--- config.mk ---
export PLATFORM = ihp-sg13g2
export DESIGN_NAME = arbitro_comandos_botones
export DESIGN_NICKNAME = d
export VERILOG_FILES = /design/src/rtl/reloj_pkg.sv /design/src/rtl/boton_antirrebote.sv /design/src/rtl/arbitro_comandos_botones.sv
export SDC_FILE = /design/constraint.sdc
export NUM_CORES = 1
export LEC_CHECK = 0
export CAP_MARGIN = 25
export CORE_ASPECT_RATIO = 0.75
export CORE_UTILIZATION = 45
export DETAILED_ROUTE_END_ITERATION = 7
export DONT_BUFFER_PORTS = 1
export PLACE_DENSITY = 0.71
export SYNTH_ARGS = -nofsm -noshare
export SYNTH_HDL_FRONTEND = slang
export SYNTH_HIERARCHICAL = 1
export SYNTH_SLANG_ARGS = --single-unit
--- constraint.sdc ---
create_clock -name clk -period 2.7 [get_ports clk]
set_clock_uncertainty 0.2 [all_clocks]
set_input_delay 0.135 -clock clk [delete_from_list [all_inputs] [get_ports clk]]
set_output_delay 0.135 -clock clk [all_outputs]
set_load 0.02 [all_outputs]
--- src/rtl/reloj_pkg.sv ---
// Shared types for the digital clock button front end: command codes,
// arbiter states and the fixed command priority.
package reloj_pkg;

  typedef enum logic [1:0] {
    CMD_INC        = 2'd0,
    CMD_DEC        = 2'd1,
    CMD_CAMBIAR    = 2'd2,
    CMD_ESTABLECER = 2'd3
  } cmd_t;

  typedef enum logic {
    ARB_IDLE  = 1'b0,
    ARB_OFFER = 1'b1
  } arb_state_t;

  localparam int NUM_BOTONES = 4;

  // ESTABLECER > CAMBIAR > INC > DEC; caller guarantees at least one bit set.
  function automatic cmd_t elegir_comando(input logic [NUM_BOTONES-1:0] pend);
    cmd_t sel;
    if (pend[CMD_ESTABLECER])   sel = CMD_ESTABLECER;
    else if (pend[CMD_CAMBIAR]) sel = CMD_CAMBIAR;
    else if (pend[CMD_INC])     sel = CMD_INC;
    else                        sel = CMD_DEC;
    return sel;
  endfunction

endpackage

--- src/rtl/boton_antirrebote.sv ---
// One push-button: 2-FF synchroniser, debounce counter and a one-cycle
// press pulse issued the cycle after the debounced state goes pressed.
module boton_antirrebote #(
  parameter int DEBOUNCE_CYCLES = 4
) (
  input  logic clk,
  input  logic reset,
  input  logic boton_n_i,
  output logic pulsado_o,
  output logic evento_o
);

  localparam int CW = $clog2(DEBOUNCE_CYCLES + 1);
  localparam logic [CW-1:0] CNT_MAX = CW'(DEBOUNCE_CYCLES);

  logic          sync1_q, sync2_q;
  logic [CW-1:0] cnt_q, cnt_d;
  logic          deb_q, deb_d;
  logic          deb_prev_q, evt_q;
  logic          muestra;

  assign muestra = ~sync2_q;

  always_comb begin
    cnt_d = cnt_q;
    deb_d = deb_q;
    if (muestra == deb_q) begin
      cnt_d = '0;
    end else if (cnt_q < CNT_MAX) begin
      cnt_d = cnt_q + 1'b1;
    end
    // Flip and restart so a new change needs a full fresh run of samples.
    if (cnt_d == CNT_MAX) begin
      deb_d = muestra;
      cnt_d = '0;
    end
  end

  always_ff @(posedge clk or posedge reset) begin
    if (reset) begin
      sync1_q    <= 1'b1;
      sync2_q    <= 1'b1;
      cnt_q      <= '0;
      deb_q      <= 1'b0;
      deb_prev_q <= 1'b0;
      evt_q      <= 1'b0;
    end else begin
      sync1_q    <= boton_n_i;
      sync2_q    <= sync1_q;
      cnt_q      <= cnt_d;
      deb_q      <= deb_d;
      deb_prev_q <= deb_q;
      evt_q      <= deb_q & ~deb_prev_q;
    end
  end

  assign pulsado_o = deb_q;
  assign evento_o  = evt_q;

endmodule

--- src/rtl/arbitro_comandos_botones.sv ---
// Conditions the four clock buttons, auto-repeats inc/dec and serialises
// pending presses into a valid/ready command stream for the edit controller.
module arbitro_comandos_botones
  import reloj_pkg::*;
#(
  parameter int DEBOUNCE_CYCLES = 4,
  parameter int REPEAT_DELAY    = 6,
  parameter int REPEAT_PERIOD   = 2
) (
  input  logic       clk,
  input  logic       reset,
  input  logic       incrementar,
  input  logic       decrementar,
  input  logic       cambiar,
  input  logic       establecer,
  input  logic       enable,
  input  logic       cmd_ready,
  output logic       cmd_valid,
  output logic [1:0] cmd_code,
  output logic       any_held
);

  localparam int RW = $clog2(REPEAT_DELAY + 1);
  localparam logic [RW-1:0] REP_MAX    = RW'(REPEAT_DELAY);
  localparam logic [RW-1:0] REP_RELOAD = RW'(REPEAT_DELAY - REPEAT_PERIOD + 1);
  localparam logic [RW-1:0] REP_UNO    = RW'(1);

  logic [NUM_BOTONES-1:0] raw_n, pulsado, evento, eventos;
  logic [NUM_BOTONES-1:0] pend_q, pend_d, clr;
  logic [1:0][RW-1:0]     rep_q, rep_d;
  logic [1:0]             rep_evt;
  logic                   conflicto;
  arb_state_t             state_q, state_d;
  cmd_t                   code_q, code_d;

  assign raw_n = {establecer, cambiar, decrementar, incrementar};

  for (genvar g = 0; g < NUM_BOTONES; g++) begin : g_boton
    boton_antirrebote #(
      .DEBOUNCE_CYCLES(DEBOUNCE_CYCLES)
    ) u_boton (
      .clk      (clk),
      .reset    (reset),
      .boton_n_i(raw_n[g]),
      .pulsado_o(pulsado[g]),
      .evento_o (evento[g])
    );
  end

  assign conflicto = pulsado[CMD_INC] & pulsado[CMD_DEC];

  // Repeat counter runs from the press pulse; value REP_MAX marks a repeat.
  always_comb begin
    rep_d   = rep_q;
    rep_evt = '0;
    for (int i = 0; i < 2; i++) begin
      rep_evt[i] = pulsado[i] && !conflicto && (rep_q[i] == REP_MAX);
      if (conflicto || !pulsado[i])  rep_d[i] = '0;
      else if (evento[i])            rep_d[i] = REP_UNO;
      else if (rep_q[i] == REP_MAX)  rep_d[i] = REP_RELOAD;
      else if (rep_q[i] != '0)       rep_d[i] = rep_q[i] + 1'b1;
    end
  end

  assign eventos = evento | {2'b00, rep_evt};

  always_comb begin
    pend_d = eventos | (pend_q & ~clr);
    if (conflicto) pend_d[1:0] = '0;
    if (!enable)   pend_d      = '0;
  end

  always_comb begin
    state_d = state_q;
    code_d  = code_q;
    clr     = '0;
    case (state_q)
      ARB_IDLE: begin
        if (enable && (|pend_q)) begin
          code_d  = elegir_comando(pend_q);
          clr     = 4'b0001 << code_d;
          state_d = ARB_OFFER;
        end
      end
      ARB_OFFER: begin
        if (cmd_ready) state_d = ARB_IDLE;
      end
      default: state_d = ARB_IDLE;
    endcase
  end

  always_ff @(posedge clk or posedge reset) begin
    if (reset) begin
      state_q <= ARB_IDLE;
      code_q  <= CMD_INC;
      pend_q  <= '0;
      rep_q   <= '0;
    end else begin
      state_q <= state_d;
      code_q  <= code_d;
      pend_q  <= pend_d;
      rep_q   <= rep_d;
    end
  end

  assign cmd_valid = (state_q == ARB_OFFER);
  assign cmd_code  = code_q;
  assign any_held  = |pulsado;

endmodule

# == After elaboration in Yosys (flattened, before gate mapping) ==
# Cells that the tools add are included.
# classes
n_eq_ne,10
magnitude_cmp,4
n_shift,1
n_reduce_logical,17
n_mux,32
n_addsub,6
bitwise_logic,18
# op_table
op,count
3-bit 2-to-1 mux,20
"3-bit by 1-bit adder with 3-bit output, second input constant",6
"3-bit equality test, second input constant",6
"3-bit < comparator, second input constant",4
4-bit 2-to-1 mux,3
2-bit 2-to-1 mux,5
1-bit inverter,9
4-bit nonzero test,2
4-bit OR reduction,2
3-bit nonzero test,2
1-bit AND,5
1-bit logical AND,5
4-bit AND,1
1-bit equality test,4
4-bit inverter,1
4-bit by 2-bit bitwise OR with 4-bit output,1
4-bit bitwise OR,1
"1-bit by 2-bit << shifter with 4-bit output, first input constant",1
1-bit zero test,3
1-bit 2-to-1 mux,3
1-bit logical OR,2
1-bit case mux with 2 select lines,1
2-bit AND reduction,1
# word_totals
out_inout_bits,4
ff_bits,45
wordCells,117

# == Depth between registers and ports, before layout ==
# Gate-level depths: netlist (run 1).
# logic_depth
depth_word,13
mapped_depth,3

# == Cells and area by module ==
# The synthesis (run 1) kept the hierarchy.
# by_module_without_submodules
module,seq_area_each_um2,cells_per_inst,instances,area_each_um2
boton_antirrebote,391.9,28,4,578.8
arbitro_comandos_botones,636.9,68,1,1135.8

# == Worst setup path after synthesis (run 1) ==
# OpenSTA, ideal clock, no wires.
# synth_path
path_kind,register to register
start,"reg state_q, in the netlist cmd_valid"
end,"reg code_q[0], in the netlist cmd_code[0]"
setup_ps,127
setup_slack_ps,1794
arrival_ps,579
path_stages_with_launch,4
n_path_buf,0
path_cell_list,dfrbpq_1 -> nand2b_2 -> a21o_1 -> a22oi_1
# synth_between
elab_chain_len,2
# synth_lines
item,line,rtl
"start, declared",arbitro_comandos_botones.sv:33,"arb_state_t state_q, state_d;"
"start signal, assigned",arbitro_comandos_botones.sv:99,state_q <= state_d;
1-bit inverter,--,
2-bit AND reduction (no source line),--,
"end signal, assigned",arbitro_comandos_botones.sv:100,code_q <= code_d;
"end, declared",arbitro_comandos_botones.sv:34,"cmd_t code_q, code_d;"
# No other way between the ends.
# A chain may end at the register's enable or synchronous reset.

# == Worst setup path in the final report (run 1) ==
# layout_path
start,"reg state_q, in the netlist cmd_valid"
end,"reg state_q, in the netlist cmd_valid"
# layout_between
elab_chain_len,2
# layout_lines
item,line,rtl
1-bit inverter,--,
1-bit case mux with 2 select lines (*),arbitro_comandos_botones.sv:77,case (state_q)
named net state_d,arbitro_comandos_botones.sv:33,
# The timed path passes the listed nets; every way through them passes the cells marked *.

==> flow_summary.ini, run 1 <==
[critical_path]
timing.critical_path.cells = nand2b_2, a21o_1, o21ai_1, dlygate4sd3_1
path_max_fanout = 6
worst-setup-path-type = reg2reg
crit_required_ns = 2.60
start_kind = register
crit_buf_inv = 1
endpoint_kind = register
cp.arrival_ns = 1.27
path_delay_family = buffers and inverters
worst_path_max_delay_cell = dlygate4sd3_1
cpPeakStageDelay_ns = 0.40

[synth]
yosys_register_bits = 45
synthXorXnorAreaFrac_pct = 4.21
ys_warn_count = 7
synthSimpleGateAreaFrac_pct = 20.3
syn_inst = 180
postSynthNetCount = 188
synth_seq_area_share_pct = 63.9
synth_comb_area_leader = simple AND/OR/NAND/NOR gates
muxShareOfSynthArea_pct = 0.526
ys_types = 20
synth_compound_area_share_pct = 8.67
syn-cell-area_mm2 = 0.00345
syn_avg_cell_area_um2 = 19.2

[global_route]
grt_usage_pct = 4.68
grt_pass1_vias = 1263
antenna_found_initial = 0
grt_pass1_wl_um = 7860
grt_start_max_net_pins = 9
gr-total-overflow = 0

[finish]
post_route_cells_drive_above_1_share_pct = 4.85
final_common_cell = dfrbpq_1
fin_nets = 213
syn2layout_area_growth_pct = 10.1
instances_no_fill = 206
final_cell_mix = 45 x dfrbpq_1, 24 x nor2b_1, 18 x inv_1
n_antenna_cell = 0
nFillCells = 400

[timing]
rsz0062_at_grt = no
relSlewSlack_pct = 90.9
period_needed_ns = 1.37
hold_slack_ns = -0.000375
hold_viol = 1
drv_fanout = 0
fmax_ghz = 0.731
final_max_slew_viol_count = 0
postLayoutSetupSlackWorst_ns = 1.33
worst_pin_slew_ns = 0.228
final.setup.tns_ns = 0
fin_crit_sh_pct = 50.7
setup-violations-final = 0

[route]
wirelength_um = 4720
drt_iter0_markers = 48
drc = 0
vias_per_cell = 6.21
route.vias.total = 1280
wl_metal4_um = 99
routedWlPerCell_um = 22.9
antenna_left = 0
metal3_length_um = 1880
drt_pass1_iterations = 4
wl_metal2_um = 2740

[place]
post-dp-hpwl_um = 3390
placed_cells = 183
gp_congestion = 0.448
dp_slack_ns = 1.66
io_buffers = 0

[job]
cap_viol_max_count = 0

[clocking]
cts_buffer_depth = 2
clk_pin_slew_ns = 0.04
clock_latency_ns = 0.22
ctsResizeCount = 0
root_buffer = buf_4
clock_sinks = 45
cts_htree_levels = 3
cts_made_buffers = 9
cts_tree = built

[hold_path]
min_path_type = reg2reg

[run_status]
violations = negative hold slack
outcome = finished with violations

[floorplanning]
start_util_pct = 47.7
core-area_mm2 = 0.00724
taps = 0
die_x_um = 136
die_h_um = 111
die_area_mm2 = 0.0151
rows = 19
ioPinCount = 12

[power]
vdd_drop_max_mv = 3.81
power.leakage_nw = 234
p_per_area_mw_per_mm2 = 491
[registers in the layout (all words and copies together), names as in the netlist]
signal and cells:
g_boton.u_boton/pulsado_o 4, g_boton.u_boton/evento_o 4, rep_q 6, g_boton.u_boton/sync1_q 4, pend_q 4, g_boton.u_boton/deb_prev_q 4, cmd_code 2, cmd_valid 1
g_boton.u_boton/sync2_q 4, g_boton.u_boton/cnt_q 12
[synth_stat cells]
cell / number / share of area, %
dfrbpq_1: 45 / 64
nor2b_1: 24 / 6.3
nor3_1: 16 / 4.2
o21ai_1: 16 / 4.2
inv_1: 15 / 2.4
nor2_1: 12 / 2.5
a21oi_1: 8 / 2.1
nand2b_1: 8 / 2.1
xnor2_1: 8 / 3.4
and2_1: 7 / 1.8
or2_1: 5 / 1.3
a221oi_1: 4 / 1.7
nand2_1: 4 / 0.84
xor2_1: 2 / 0.84
a21o_1: 1 / 0.37
a22oi_1: 1 / 0.31
mux2_1: 1 / 0.53
nand2b_2: 1 / 0.42
or3_1: 1 / 0.37
or4_1: 1 / 0.42
[metrics by stage]
step                      utilization [%]  hold WS, ns  area [um^2]  power [mW]
final                                52.5    -0.000375         3800        1.87
after detailed placement             48.0      -0.0158         3470        1.59
after global placement               48.0      -0.0143         3470        1.56
after CTS                            52.5      0.00127         3800        1.87
after floorplan                         -      -0.0164         3450        1.50
after global routing                 52.5      0.00292         3800        1.95
[area by class of cell]
cell class              instances  area [um^2]  area share, %
multi-input cells             120         1160           30.7
flip-flops and latches         45         2200           58.0
inverters                      15         81.6           2.15
clock inverters                 3         16.3          0.430
repair buffers                 14          201           5.30
clock buffers                   9          131           3.44
[worst paths after layout]
path | start | end | slack [ns] | cells after the start
setup / recovery | cmd_valid | cmd_valid | 1.33 | 4
hold / removal | g_boton[3].u_boton/sync1_q | g_boton[3].u_boton/sync2_q | -0.0004 | 0
setup reg to reg | cmd_valid | cmd_valid | 1.33 | 4
hold reg to reg | g_boton[3].u_boton/sync1_q | g_boton[3].u_boton/sync2_q | -0.0004 | 0
max in group asynchronous | reset | pend_q[2] | 1.64 | 3
min in group asynchronous | reset | g_boton[1].u_boton/pulsado_o | 0.02 | 1
[cell families (layout without fill, tap and decap cells)]
kind of cell              after synthesis  after routing
and+or+nand+nor                        79             79
AOI/OAI and AO/OA                      30             30
buffers and inverters                  15             41
xor gates and xnor gates               10             10
DFF                                    45             45
muxes                                   1              1
[report_power, final]
group	total (mW)	internal (mW)	switching, mW
logic	0.329	0.183	0.146
clock network	0.264	0.126	0.138
registers	1.27	1.14	0.128
[worst reg2reg max path, stage delays in order, from the launching register on]
cell and delay [ns]:
dfrbpq_1 0.26, nand2b_2 0.20, a21o_1 0.15, o21ai_1 0.05, dlygate4sd3_1 0.40
[per-layer routing]
layer,global-route usage [%],share of wire (%),up-vias
Metal5,0,0,-
Metal4,0,2.1,0
Metal3,6.65,40,21
Metal2,12.7,58,576
Metal1,-,-,683
[what timing repair did]
action | CTS | global route
hold endpoints to repair | 19 | 0
setup buffers | 0 | 0
hold buffers | 11 | 0
Note: power is estimated with default switching activity, not from simulation.
==> run 2, diff against run 1 <==
- ABC_AREA: unset -> 1
- PLACE_DENSITY: 0.71 -> 0.73
- clock period: 2.7 -> 1.2 ns (I/O delays scaled with it)
==> run 2 against run 1 <==
Net effect:
- the flow now finishes without violations
- final cell count grew 17%
- sequential share of layout area shrank 3.1 points
- worst setup slack lost 1.2 ns
- clock power grew 130%
==> flow_summary.ini, run 2 <==
[run_status]
outcome = finished clean

[finish]
final_cell_mix = 45 x inv_1, 45 x dfrbpq_1, 25 x nand2_1
largest_reg_flops = 12
top_register = g_boton.u_boton/cnt_q
fin_nets = 249
nFillCells = 436
syn2layout_area_growth_pct = 9.56
n_antenna_cell = 0
instances_no_fill = 242
top_regs = g_boton.u_boton/cnt_q: 12 flops, rep_q: 6 flops
final_cell_area_mm2 = 0.00401
final_core_util_pct = 51.2
post_route_cells_drive_above_1_share_pct = 14.5

[timing]
final_max_slew_viol_count = 0
relSlewSlack_pct = 90.9
postLayoutSetupSlackWorst_ns = 0.0847
fmax_ghz = 0.897
hold_viol = 0
fin_crit_sh_pct = 92.9
drv_fanout = 0
rsz0062_at_grt = no
final.setup.tns_ns = 0
worst_pin_slew_ns = 0.227
period_needed_ns = 1.12
setup-violations-final = 0

[synth]
synth_top_cell_by_area = dfrbpq_1
yosys_register_bits = 45
ys_types = 22
postSynthNetCount = 224
synthFlopType = dfrbpq_1
syn_inst = 216
synthSimpleGateAreaFrac_pct = 22.0
syn-cell-area_mm2 = 0.00366
synth.area.top_cells = dfrbpq_1 60%, inv_1 6.2%, nand2_1 5.0%
ys_warn_count = 7
syn_avg_cell_area_um2 = 17.0
yosysMostFrequentCell = dfrbpq_1
synth_comb_area_leader = simple AND/OR/NAND/NOR gates
synth_compound_area_share_pct = 6.00
synthXorXnorAreaFrac_pct = 3.57
yosysTopAreaCellShare_pct = 60.2
synth_seq_area_share_pct = 60.2
synth_commonest_cells = 45 x dfrbpq_1, 42 x inv_1, 25 x nand2_1, 15 x nor2_1, 14 x nand3_1
muxShareOfSynthArea_pct = 0

[clocking]
cts_buffer_depth = 2
cts_made_buffers = 9
cts_tree = built
clk_pin_slew_ns = 0.04
clock_latency_ns = 0.23
ctsResizeCount = 0
clock_sinks = 45
cts_htree_levels = 3
root_buffer = buf_4

[global_route]
grt_start_max_net_pins = 9
antenna_found_initial = 0
grt_usage_pct = 4.53
gr-total-overflow = 0
grt_pass1_wl_um = 7830
grt_pass1_vias = 1445

[power]
p_sw_mw = 1.09
swShare_pct = 25.0
power.leakage_nw = 259
clkPwrFrac_pct = 13.9
combinationalPowerShare_pct = 20.6
pwr-share-seq_pct = 65.6
vdd_drop_max_mv = 8.31
p_int_mw = 3.25
p_per_area_mw_per_mm2 = 1080

[floorplanning]
ioPinCount = 12
core-area_mm2 = 0.00784
die_x_um = 139
taps = 0
die_h_um = 113
rows = 20
die_area_mm2 = 0.0157
start_util_pct = 46.7

[route]
antenna_left = 0
vias_per_cell = 5.79
drt_iter0_markers = 58
route.vias.total = 1401
routedWlPerCell_um = 18.7
wirelength_um = 4530
drc = 0
drt_pass1_iterations = 4

[critical_path]
endpoint_kind = output port
r2r_slack_ns = 0.16
endpoint = any_held
cp.arrival_ns = 0.86
startpoint = g_boton[0].u_boton/pulsado_o
start_kind = register
worst-setup-path-type = reg2out
r2r_end = g_boton[1].u_boton/pulsado_o
rr_worst_depth = 6
path_max_fanout = 6
crit_required_ns = 0.94
r2r-start = g_boton[1].u_boton/pulsado_o

[place]
dp_slack_ns = 0.204
dpl-instance-area_mm2 = 0.00369
post-dp-hpwl_um = 3310
gp_congestion = 0.453
io_buffers = 0
placed_cells = 219

[job]
cap_viol_max_count = 0

[hold_path]
min_path_type = in2reg
[run 2: kinds of logic (layout without fill, tap and decap cells)]
logic type | count (synthesis) | count (layout)
DFF | 45 | 45
and+or+nand+nor | 90 | 90
AOI/OAI and AO/OA | 22 | 22
buffers and inverters | 50 | 76
xor gates and xnor gates | 9 | 9
[run 2: layer usage]
metal,global-route usage [%],routed length [um]
Metal5,0,0
Metal4,0,69
Metal3,7.46,2130
Metal2,11.2,2330
[run 2: final cells by class]
class / instances / area, um^2 / area share (%)
sequential: 45 / 2200 / 55.0
clock buffer: 9 / 131 / 3.26
clock inverter: 3 / 16.3 / 0.407
multi-input combinational: 121 / 1160 / 28.8
timing repair buffer: 14 / 203 / 5.07
inverter: 50 / 301 / 7.51
[run 2: critical path, cell delays in order, from the launching register on]
cell	delay (ns)
dfrbpq_1	0.21
buf_1	0.13
inv_1	0.07
nand3_1	0.22
[run 2: power by group through the flow]
stage          Sequential [mW]  Clock [mW]  Combinational [mW]
5_1_grt                   2.88       0.689                1.02
4_1_cts                   2.85       0.621               0.895
3_3_place_gp              2.86           0               0.847
2_1_floorplan             2.84           0               0.700
3_5_place_dp              2.88           0               0.863
6_report                  2.85       0.602               0.892
[run 2: what timing repair did]
| item | in CTS | in global routing |
|---|---|---|
| hold buffers | 11 | 0 |
| setup buffers | 0 | 0 |
| setup endpoints to repair | 0 | 0 |
| endpoints found under the hold margin | 54 | 0 |
[run 2: how the worst min path moves through the flow]
stage | cells after the start | slack (ns) | endpoint | from
6_report | 2 | 0.03 | g_boton[1].u_boton/sync1_q | decrementar
5_1_grt | 2 | 0.01 | g_boton[1].u_boton/sync1_q | decrementar
4_1_cts | 2 | 0.02 | g_boton[1].u_boton/sync1_q | decrementar
3_5_place_dp | 1 | -0.09 | g_boton[0].u_boton/sync1_q | incrementar
3_3_place_gp | 1 | -0.09 | g_boton[1].u_boton/sync1_q | decrementar
2_1_floorplan | 1 | -0.09 | g_boton[0].u_boton/sync1_q | incrementar
[run 2: metrics by stage]
step | power, mW | hold WS (ns)
floorplan | 3.54 | -0.0892
global placement | 3.71 | -0.0875
detailed placement | 3.74 | -0.0866
CTS | 4.37 | 0.0213
global route | 4.60 | 0.0143
finish | 4.34 | 0.0288
